### src/rtl/regfile_scoreboard.sv
// Decode-stage integer register file: two combinational read ports, one write port,
// post-reset zeroing sweep and a per-register pending scoreboard for multi-cycle ops.
module regfile_scoreboard #(
    parameter int unsigned DATA_W   = 32'd32,
    parameter int unsigned ADDR_W   = 32'd5,
    parameter int unsigned ZERO_REG = 32'd1,
    parameter int unsigned BYPASS   = 32'd1
) (
    input  logic              clk,
    input  logic              rst_n,
    input  logic              wr_en,
    input  logic [ADDR_W-1:0] wr_addr,
    input  logic [DATA_W-1:0] wr_data,
    input  logic [ADDR_W-1:0] rs1_addr,
    input  logic [ADDR_W-1:0] rs2_addr,
    output logic [DATA_W-1:0] op1,
    output logic [DATA_W-1:0] op2,
    input  logic              busy_set_en,
    input  logic [ADDR_W-1:0] busy_set_addr,
    output logic              rs1_pending,
    output logic              rs2_pending,
    output logic              init_done
);

    localparam int unsigned       NUM_REGS = 32'd1 << ADDR_W;
    localparam bit                ZR       = (ZERO_REG != 32'd0);
    localparam bit                BP       = (BYPASS != 32'd0);
    localparam logic [ADDR_W-1:0] LAST_IDX = {ADDR_W{1'b1}};
    localparam logic [ADDR_W-1:0] ADDR_0   = {ADDR_W{1'b0}};

    typedef enum logic [0:0] {
        ST_CLEAR = 1'b0,
        ST_RUN   = 1'b1
    } state_t;

    state_t              state_r;
    state_t              state_s;
    logic [ADDR_W-1:0]   idx_r;
    logic [NUM_REGS-1:0] busy_r;
    logic [NUM_REGS-1:0] busy_s;
    logic                init_done_r;
    logic [DATA_W-1:0]   mem_r [NUM_REGS];
    logic                wr_ok_s;
    logic                set_ok_s;

    // Register 0 is never written nor marked pending when hardwired to zero.
    assign wr_ok_s  = (state_r == ST_RUN) && wr_en && !(ZR && (wr_addr == ADDR_0));
    assign set_ok_s = (state_r == ST_RUN) && busy_set_en && !(ZR && (busy_set_addr == ADDR_0));

    assign init_done = init_done_r;

    function automatic logic [DATA_W-1:0] read_data(
        input logic [ADDR_W-1:0] addr,
        input logic [DATA_W-1:0] arr_val,
        input logic              we,
        input logic [ADDR_W-1:0] wa,
        input logic [DATA_W-1:0] wd
    );
        logic [DATA_W-1:0] res;
        if (ZR && (addr == ADDR_0)) begin
            res = {DATA_W{1'b0}};
        end else if (BP && we && (wa == addr)) begin
            res = wd;
        end else begin
            res = arr_val;
        end
        return res;
    endfunction

    function automatic logic read_pending(
        input logic [ADDR_W-1:0]   addr,
        input logic [NUM_REGS-1:0] busy,
        input logic                we,
        input logic [ADDR_W-1:0]   wa
    );
        logic res;
        if (ZR && (addr == ADDR_0)) begin
            res = 1'b0;
        end else begin
            res = busy[addr] && !(we && (wa == addr));
        end
        return res;
    endfunction

    // Sweep FSM next state: leave CLEAR once the last index is written.
    always_comb begin
        state_s = state_r;
        case (state_r)
            ST_CLEAR: begin
                if (idx_r == LAST_IDX) begin
                    state_s = ST_RUN;
                end else begin
                    state_s = ST_CLEAR;
                end
            end
            ST_RUN:  state_s = ST_RUN;
            default: state_s = ST_CLEAR;
        endcase
    end

    // Scoreboard next value: a new issue wins over a same-cycle writeback.
    always_comb begin
        busy_s = {NUM_REGS{1'b0}};
        for (int i = 0; i < int'(NUM_REGS); i++) begin
            if (set_ok_s && (busy_set_addr == ADDR_W'(i))) begin
                busy_s[i] = 1'b1;
            end else if (wr_ok_s && (wr_addr == ADDR_W'(i))) begin
                busy_s[i] = 1'b0;
            end else begin
                busy_s[i] = busy_r[i];
            end
        end
    end

    // Control state: FSM, sweep index, scoreboard and init flag.
    always_ff @(posedge clk) begin
        if (!rst_n) begin
            state_r     <= ST_CLEAR;
            idx_r       <= ADDR_0;
            busy_r      <= {NUM_REGS{1'b0}};
            init_done_r <= 1'b0;
        end else begin
            state_r     <= state_s;
            busy_r      <= busy_s;
            init_done_r <= (state_s == ST_RUN);
            if (state_r == ST_CLEAR) begin
                idx_r <= idx_r + ADDR_W'(1'b1);
            end else begin
                idx_r <= idx_r;
            end
        end
    end

    // Storage array: untouched by the reset edge itself, zeroed by the sweep.
    always_ff @(posedge clk) begin
        if (rst_n && (state_r == ST_CLEAR)) begin
            mem_r[idx_r] <= {DATA_W{1'b0}};
        end else if (rst_n && wr_ok_s) begin
            mem_r[wr_addr] <= wr_data;
        end
    end

    // Read ports and hazard flags; all forced low until the sweep completes.
    always_comb begin
        op1         = {DATA_W{1'b0}};
        op2         = {DATA_W{1'b0}};
        rs1_pending = 1'b0;
        rs2_pending = 1'b0;
        if (state_r == ST_RUN) begin
            op1         = read_data(rs1_addr, mem_r[rs1_addr], wr_en, wr_addr, wr_data);
            op2         = read_data(rs2_addr, mem_r[rs2_addr], wr_en, wr_addr, wr_data);
            rs1_pending = read_pending(rs1_addr, busy_r, wr_en, wr_addr);
            rs2_pending = read_pending(rs2_addr, busy_r, wr_en, wr_addr);
        end else begin
            op1         = {DATA_W{1'b0}};
            op2         = {DATA_W{1'b0}};
            rs1_pending = 1'b0;
            rs2_pending = 1'b0;
        end
    end

endmodule

### config.mk
export PLATFORM = asap7
export DESIGN_NAME = regfile_scoreboard
export DESIGN_NICKNAME = d
export VERILOG_FILES = /design/src/rtl/regfile_scoreboard.sv
export SDC_FILE = /design/constraint.sdc
export NUM_CORES = 1
export LEC_CHECK = 0
export BUFFER_PORTS_ARGS = -buffer_cell BUFx2_ASAP7_75t_R
export CAP_MARGIN = 15
export CORE_ASPECT_RATIO = 1.4
export CORE_UTILIZATION = 55
export CORNER = TC
export DETAILED_ROUTE_END_ITERATION = 12
export HOLD_SLACK_MARGIN = 3.0
export PLACE_DENSITY = 0.76
export RECOVER_POWER = 100
export SLEW_MARGIN = 20
export SYNTH_ARGS = -nofsm -noshare
export SYNTH_HDL_FRONTEND = slang
export SYNTH_SLANG_ARGS = --single-unit
### constraint.sdc
# times in ps, capacitances in fF
create_clock -name clk -period 350 [get_ports clk]
set_input_delay 0 -clock clk [delete_from_list [all_inputs] [get_ports clk]]
set_output_delay 0 -clock clk [all_outputs]
set_load 5 [all_outputs]
==> flow_metrics.tcl, run 1 <==
set metrics [dict create \
    outcome "finished, violations left" \
    cts_buffers 54 \
    overflow 0 \
    violations "negative setup slack" \
    ys_ff_latch 1061 \
    synth_most_common_cell "DFFHQNx1" \
    holdPathStages 6 \
    crit_chain "BUFx8 -> BUFx10 -> OA211x2 -> OR3x1 -> OA21x2 -> OA211x2 -> AO32x1 -> BUFx3" \
    drc_errors 0 \
    ys.flop_type "DFFHQNx1" \
    syn_inst 7629 \
    rsz0062_at_grt "true" \
    synthTopCellsByCount "1061 x DFFHQNx1, 910 x NAND2x1, 888 x OA211x2, 844 x OR3x1, 738 x OAI21x1" \
    port_buffers 122 \
    maxCapViolCount 0 \
    synth_top_cell_by_area "DFFHQNx1" \
    max_stage_delay_ps 93 \
    die-area_sq_um 1853 \
    leakage_nw 1217 \
    ir_worst_vdd_mv 5.937 \
    async_flop_share_pct 0 \
    drv_slew 0 \
    drt_iter0_drc 2687 \
    tightest_slew_ps 284.9 \
    dr_total_vias 84950 \
    netlist_area_sq_um 925.2 \
    grt_max_degree 85 \
    hold_class "input port to register" \
    p_per_area_nw_per_um2 8247 \
    via_per_inst 9.741 \
    grt_pass1_vias 69750 \
    drt.antenna.violating_nets 0 \
    grt_util_all_layers_pct 20.26 \
    clock_sinks 1061 \
    layout_worst_path_cycle_share_pct 116.5 \
    num_antenna_cells 0 \
    io_pins 123 \
    crit_top_cell "OA211x2" \
    hold_viol 0 \
    clockBufferDepth 3 \
    grt_pass1_wl_um 45180 \
    finalInstanceArea_sq_um 1074 \
    relSlewSlack_pct 10.98 \
    timing.fmax_mhz 2452 \
    holdPathEnd "mem_r[1][25]" \
    instances_no_fill 8721 \
    critPathArrivalTime_ps 408 \
    fin_skew_ps 10.47 \
    seq_area_frac_synth_pct 33.44 \
    start_util_pct 55.31 \
    syn_area_per_cell_sq_um 0.1213 \
    reg2reg_from "init_done" \
    detail_route.wl_per_cell_um 4.033 \
    worst-setup-path-type "input port to output port" \
    yosysWarningCount 1 \
    nNetsFinal 8286 \
    gr-usage-m2_pct 40.71 \
    critical-path-slowest-cell "OA211x2" \
    r2r_end "mem_r[14][1]" \
    placed_area_sq_um 950.6 \
    cp_max_fo 75 \
    chipWidth_um 36.66 \
    cts_root_buffer "BUFx16f" \
    crit_path_start_kind "input port" \
    clk_pin_slew_ps 18 \
    synthDistinctLibCells 35 \
    m4_usage_pct 7.552 \
    area_growth_pct 16.09 \
    drive_gt1_share_pct 36.25 \
    min_period_ps 407.8 \
    hpwl_um 21130 \
    fill_cells 7704 \
    fp.dieH_um 50.53 \
    p_total_mw 8.857 \
    reg2regPathDepth 11 \
    cts_max_level 2 \
    place_congestion 0.6370 \
    cp_data_required_time_ps 350 \
    dp.cells 7956 \
    drtPass1Iterations 6 \
    synth_area_leaders "DFFHQNx1 33%, OA211x2 11%, OAI21x1 9.3%" \
    min_from "wr_data[25]" \
    grt_util_m3_pct 42.16 \
    reg2reg_slack_ps -42 \
    wl_um 35180 \
    synth_top_area_share_pct 33.44 \
    core_area_sq_um 1673 \
    synth_nets 7685 \
    finalWorstSetupSlack_ps -57.81 \
    cts_tree "done" \
    worstSkewPairLatency_ps 98 \
    top_usage_layer "M3" \
    num_rows 179 \
    setup_violations 1082 \
    endpoint_kind "output port" \
]
## kinds of logic (layout without fill, tap and decap cells)
kind of cell / count (synthesis) / after routing / synth area share (%)
AOI/OAI and AO/OA: 2589 / 2591 / 31.62
xor gates and xnor gates: 9 / 9 / 0.1560
DFF: 1061 / 1061 / 33.44
buffers and inverters: 1452 / 2094 / 10.40
and+or+nand+nor: 2518 / 2518 / 24.39
## cells in the final DEF (no fill, tap or decap), types with 38 or more instances in the layout
| master | instances |
|---|---|
| NOR2x1 | 121 |
| BUFx2 | 268 |
| OR4x1 | 132 |
| OR3x1 | 842 |
| DFFHQNx1 | 1061 |
| AND3x1 | 125 |
| NAND2x1 | 895 |
| BUFx24 | 59 |
| BUFx4f | 38 |
| AO221x1 | 39 |
| BUFx6f | 380 |
| OA21x2 | 249 |
| OAI21x1 | 738 |
| BUFx12f | 147 |
| AOI21x1 | 124 |
| AO21x2 | 109 |
| AO32x1 | 64 |
| OA211x2 | 888 |
| AOI22x1 | 65 |
| AO21x1 | 278 |
| BUFx3 | 513 |
| INVx1 | 609 |
| AND4x1 | 175 |
| AND2x2 | 159 |
## critical path: cells and delay by family
family | cells | cell delay (ps)
compound gates | 4 | 185
buf+inv | 3 | 102
simple gates | 1 | 32
## worst max-delay path by stage
stage             startpoint            end  slack, ps  cells after the start
6_report         rs2_addr[1]        op2[11]        -58                      8
4_1_cts        mem_r[11][24]        op1[24]        -37                      7
3_3_place_gp       init_done  mem_r[12][27]        -20                      8
5_1_grt         mem_r[23][6]         op2[6]        -39                      7
3_5_place_dp       init_done  mem_r[12][27]        -22                      8
2_1_floorplan      init_done  mem_r[15][20]         -2                     12
## where the power goes
group | leakage (nW) | total [mW] | switching [mW] | internal, mW
combinational | 939 | 1.53 | 0.785 | 0.743
clock | 46.8 | 3.17 | 1.36 | 1.81
sequential | 231 | 4.16 | 0.236 | 3.92
total | 1220 | 8.86 | 2.38 | 6.48
## layer usage
metal | wire length [um] | vias to the layer above
M1 | - | 28080
M2 | 8302 | 44500
M3 | 16780 | 10390
M4 | 7119 | 1843
M5 | 2706 | 127
M6 | 180 | 18
M7 | 91 | -
## final cells by class
cell class | count | area, sq um | area share [%]
clock buffer | 85 | 28.29 | 2.633
clock inverter | 14 | 1.808 | 0.1683
inverter | 615 | 27.09 | 2.522
multi-input combinational | 5118 | 523.2 | 48.72
sequential | 1061 | 309.4 | 28.81
tap | 448 | 13.06 | 1.216
timing repair buffer | 1380 | 171.2 | 15.94
## registers in the layout, summed over array words and instances (netlist names)
register,count
busy_r,31
mem_r,1024
idx_r,5
init_done,1
## what timing repair did
action	4_1_cts	5_1_grt
hold endpoints to repair	1028	0
cloned	45	92
pin swaps	317	207
gates resized for setup	317	439
setup endpoints to repair	972	1090
hold buffers	188	0
setup buffers	237	116
## through the flow
stage / util, % / setup TNS (ps) / worst slack (ps) / hold slack (ps)
global route: 64.20 / -25821 / -39.47 / 10.51
CTS: 61.75 / -17466 / -37.37 / 4.007
floorplan: - / -194.3 / -2.378 / 18.73
global placement: 56.82 / -7378 / -20.44 / 30.66
finish: 64.20 / -25069 / -57.81 / 15.21
detailed placement: 56.82 / -9382 / -22.28 / 31.37
Note: power is estimated with default switching activity, not from simulation.
==> inputs of run 2 (changes only) <==
Settings changed: SKIP_CTS_REPAIR_TIMING from default to 1.
==> run 2 against run 1 <==
The flow still finishes with violations (negative setup slack). Critical endpoint is now op1[1]. Maximum frequency decreased by 0.60%. Clock power about the same. Global-route usage decreased by 1.0 points. Sequential share of layout area increased by 1.2 points. Via count decreased by 3.9%.
==> flow_metrics.tcl, run 2 (synthesis gave the netlist of run 1 again) <==
set metrics [dict create \
    outcome "finished, violations left" \
    violations "negative setup slack" \
    cts_buffers 54 \
    m2_length_um 8314 \
    start_util_pct 55.31 \
    num_antenna_cells 0 \
    wl_um 32910 \
    hpwl_um 21130 \
    grt_max_degree 85 \
    cts_max_level 2 \
    tightest_slew_ps 253.3 \
    rsz0062_at_grt "true" \
    cp_data_required_time_ps 350 \
    relSlewSlack_pct 20.84 \
    wl_m3_um 16030 \
    p_per_area_nw_per_um2 8499 \
    die-area_sq_um 1853 \
    via_per_inst 9.629 \
    largest_reg_flops 1024 \
    clock_sinks 1061 \
    min_period_ps 410.3 \
    finalWorstSetupSlack_ps -60.26 \
    fin_skew_ps 9.907 \
    nNetsFinal 8040 \
    cts_root_buffer "BUFx16f" \
    ir_worst_vdd_mv 5.882 \
    cp_max_fo 40 \
    drtPass1Iterations 4 \
    grt_util_all_layers_pct 19.23 \
    drt.antenna.violating_nets 0 \
    detail_route.wl_per_cell_um 3.884 \
    layout_worst_path_cycle_share_pct 117.2 \
    clockBufferDepth 3 \
    chipWidth_um 36.66 \
    setup_violations 1070 \
    worstSkewPairLatency_ps 98 \
    dr_total_vias 81600 \
    leakage_nw 1103 \
    clk_pin_slew_ps 23 \
    regMostFlops "mem_r" \
    drive_gt1_share_pct 34.17 \
    port_buffers 122 \
    maxCapViolCount 0 \
    drv_slew 0 \
    final_cell_mix "1061 x DFFHQNx1, 898 x NAND2x1, 888 x OA211x2" \
    fp.dieH_um 50.53 \
    grt_pass1_vias 66420 \
    final_util_pct 61.68 \
    drt_iter0_drc 2501 \
    io_pins 123 \
    placed_area_sq_um 950.6 \
    endpoint_kind "output port" \
    layout.cells.most_common "DFFHQNx1" \
    area_growth_pct 11.52 \
    timing.fmax_mhz 2437 \
    core_area_sq_um 1673 \
    crit_path_start_kind "input port" \
    hold_class "input port to register" \
    place_congestion 0.6370 \
    critPathArrivalTime_ps 410 \
    drc_errors 0 \
    overflow 0 \
    finalInstanceArea_sq_um 1032 \
    wl_m4_um 6402 \
    reg.largest.list "mem_r x1024, busy_r x31, idx_r x5" \
    hold_viol 0 \
    worst-setup-path-type "input port to output port" \
    fill_cells 8212 \
    cts_tree "done" \
    num_rows 179 \
    grt_pass1_wl_um 43030 \
]
run 2: cell types whose count changed in the layout (fill, tap and decap cells not counted), moves of 13 or more:
cell / delta
BUFx6f: -55
BUFx3: -56
BUFx4f: -13
BUFx2: -23
BUFx12f: -95
run 2: final cells by class:
type                            instances  area [sq um]  share of cell area [%]
Timing Repair Buffer                 1133         129.4                   12.54
Tap cell                              448         13.06                   1.266
Clock inverter                         14         1.808                  0.1752
Sequential cell                      1061         309.4                   29.98
Inverter                              615         27.08                   2.624
Clock buffer                           85         28.29                   2.741
Multi-Input combinational cell       5119         522.9                   50.67
run 2: worst paths after layout:
check	slack, ps	cells past startpoint	to	start
worst max-delay path	-60	9	op1[1]	rs1_addr[0]
worst min-delay path	3	6	mem_r[5][12]	wr_data[12]
worst max register to register	-38	10	mem_r[23][28]	init_done
worst min register to register	51	1	mem_r[16][27]	mem_r[16][27]
run 2: power breakdown:
part           switching, mW  internal (mW)
Sequential             0.245           3.92
Clock                   1.35           1.81
Combinational          0.746          0.694
Total                   2.34           6.43
run 2: layer usage:
metal | track usage (%) | vias to the layer above | part of all wire (%)
M1 | - | 27590 | -
M4 | 6.663 | 1336 | 19
M5 | 6.448 | 101 | 5.9
M6 | 0.2146 | 22 | 0.33
M3 | 40.69 | 9248 | 49
M7 | 0.1812 | - | 0.30
M2 | 39.68 | 43310 | 25
run 2: per-stage QoR:
step           power [mW]  instances  hold slack [ps]  setup WS (ps)  TNS [ps]
2_1_floorplan       5.312       7629            18.73         -2.378    -194.3
3_5_place_dp        5.591       7956            31.37         -22.28     -9382
5_1_grt             8.862       8475            2.772         -41.23    -20684
3_3_place_gp        5.570       7956            30.66         -20.44     -7378
6_report            8.769       8475            3.022         -60.26    -19877
4_1_cts             8.595       8055           -84.03         -58.22    -14302
run 2: critical path: stages:
cell,delay [ps]
BUFx4,32
INVx4,24
BUFx6f,29
OA211x2,91
OA21x2,26
OR4x1,37
OR3x1,29
AO32x1,40
BUFx6f,25
==> inputs of run 3 (changes only) <==
Settings changed: GPL_ROUTABILITY_DRIVEN from default to 1, RECOVER_POWER 100 to default, REMOVE_ABC_BUFFERS from default to 1.
==> run 3 against run 2 <==
Final area shrank 0.88%. Combinational power is essentially flat. Critical path depth grew 2. The flow still finishes with violations (negative setup slack). Critical endpoint is now mem_r[6][1]. Clock skew grew 3.1 ps.
==> flow_metrics.tcl, run 3 (synthesis gave the netlist of run 1 again) <==
set metrics [dict create \
    via_per_inst 9.689 \
    relSlewSlack_pct 25.23 \
    nNetsFinal 7916 \
    fill_cells 8228 \
    drtPass1Iterations 6 \
    instances_no_fill 8352 \
    tns_ps -13255 \
    min_period_ps 385.5 \
    setup_violations 985 \
    regMostFlops "mem_r" \
    cts_buffers 54 \
    reg.largest.list "mem_r x1024, busy_r x31, idx_r x5" \
    critPathArrivalTime_ps 470 \
    chipWidth_um 36.66 \
    port_buffers 122 \
    grt_pass1_wl_um 42080 \
    cts_tree "done" \
    place_ws_ps -16.16 \
    tightest_slew_ps 239.3 \
    m4_usage_pct 6.349 \
    largest_reg_flops 1024 \
    p_per_area_nw_per_um2 8707 \
    outcome "finished, violations left" \
    cp_max_fo 7 \
    drt_iter0_drc 2482 \
    hpwl_um 19870 \
    reg2reg_from "init_done" \
    endpoint_kind "register" \
    dr_total_vias 80920 \
    area_growth_pct 10.54 \
    clock_sinks 1061 \
    hold_viol 0 \
    grt_util_all_layers_pct 18.73 \
    start_util_pct 55.31 \
    leakage_nw 1087 \
    clockBufferDepth 3 \
    worst-setup-path-type "register to register" \
    violations "negative setup slack" \
    cp-startpoint "init_done" \
    hold_class "input port to register" \
    dp.cells 7884 \
    maxCapViolCount 0 \
    fp.dieH_um 50.53 \
    layout.cells.most_common "DFFHQNx1" \
    finalInstanceArea_sq_um 1023 \
    overflow 0 \
    drive_gt1_share_pct 32.87 \
    top_usage_layer "M3" \
    gr-usage-m2_pct 38.92 \
    grt_util_m3_pct 40.38 \
    worstSkewPairLatency_ps 100 \
    ir_worst_vdd_mv 5.690 \
    reg2reg_slack_ps -35 \
    core_area_sq_um 1673 \
    io_pins 123 \
    drv_slew 0 \
    finalWorstSetupSlack_ps -35.48 \
    num_antenna_cells 0 \
    detail_route.wl_per_cell_um 3.841 \
    cts_max_level 2 \
    clk_pin_slew_ps 19 \
    grt_pass1_vias 65940 \
    place_congestion 0.6487 \
    drt.antenna.violating_nets 0 \
    layout_worst_path_cycle_share_pct 110.1 \
    num_rows 179 \
    placed_area_sq_um 943.4 \
    r2r_end "mem_r[6][1]" \
    cts_root_buffer "BUFx16f" \
    drc_errors 0 \
    rsz0062_at_grt "true" \
    grt_max_degree 78 \
    timing.fmax_mhz 2594 \
    wl_um 32080 \
    final_util_pct 61.14 \
    final_cell_mix "1061 x DFFHQNx1, 905 x NAND2x1, 888 x OA211x2" \
    die-area_sq_um 1853 \
    crit_path_start_kind "register" \
    fin_skew_ps 12.99 \
    cp_data_required_time_ps 434 \
    crit_end "mem_r[6][1]" \
    reg2regPathDepth 11 \
]
-- run 3: how the worst min path moves through the flow --
stage | startpoint | end | cells after the start
after floorplan | rst_n | idx_r[0] | 1
after global placement | wr_data[22] | mem_r[5][22] | 3
after detailed placement | wr_data[20] | mem_r[5][20] | 3
after CTS | wr_data[22] | mem_r[5][22] | 3
after global routing | wr_data[9] | mem_r[8][9] | 6
final | busy_set_addr[0] | busy_r[7] | 7
-- run 3: where the power goes --
group / internal (mW) / switching [mW] / total (mW)
sequential: 3.92 / 0.251 / 4.17
combinational: 0.685 / 0.734 / 1.42
clock: 1.94 / 1.37 / 3.31
total: 6.55 / 2.36 / 8.91
-- run 3: cell type report --
type	instances	area, sq um	share of cell area [%]
Clock inverter	18	2.537	0.2480
Clock buffer	82	29.86	2.919
Inverter	615	27.03	2.643
Tap cell	448	13.06	1.277
Sequential cell	1061	309.4	30.25
Timing Repair Buffer	1009	119.4	11.67
Multi-Input combinational cell	5119	521.5	50.99
-- run 3: per-stage QoR --
stage | power, mW | hold slack [ps]
4_1_cts | 8.726 | -65.31
3_3_place_gp | 5.547 | 48.63
2_1_floorplan | 5.097 | 1.852
5_1_grt | 9.003 | 2.991
6_report | 8.905 | 5.396
3_5_place_dp | 5.568 | 49.39
-- run 3: critical path, stage by stage (launching register included) --
cell and delay [ps]:
DFFHQNx1 62, BUFx3 27, BUFx6f 20, OR3x1 30, AO21x2 31, BUFx6f 21
AO21x2 36, BUFx6f 28, BUFx6f 22, NOR2x2 23, BUFx6f 28, OAI21x1 16
-- run 3: metal layers --
| layer | vias up | wire (um) |
|---|---|---|
| M4 | 1414 | 6173 |
| M2 | 43100 | 8233 |
| M6 | 18 | 75 |
| M7 | - | 53 |
| M3 | 8961 | 15810 |
| M5 | 90 | 1736 |
| M1 | 27340 | - |
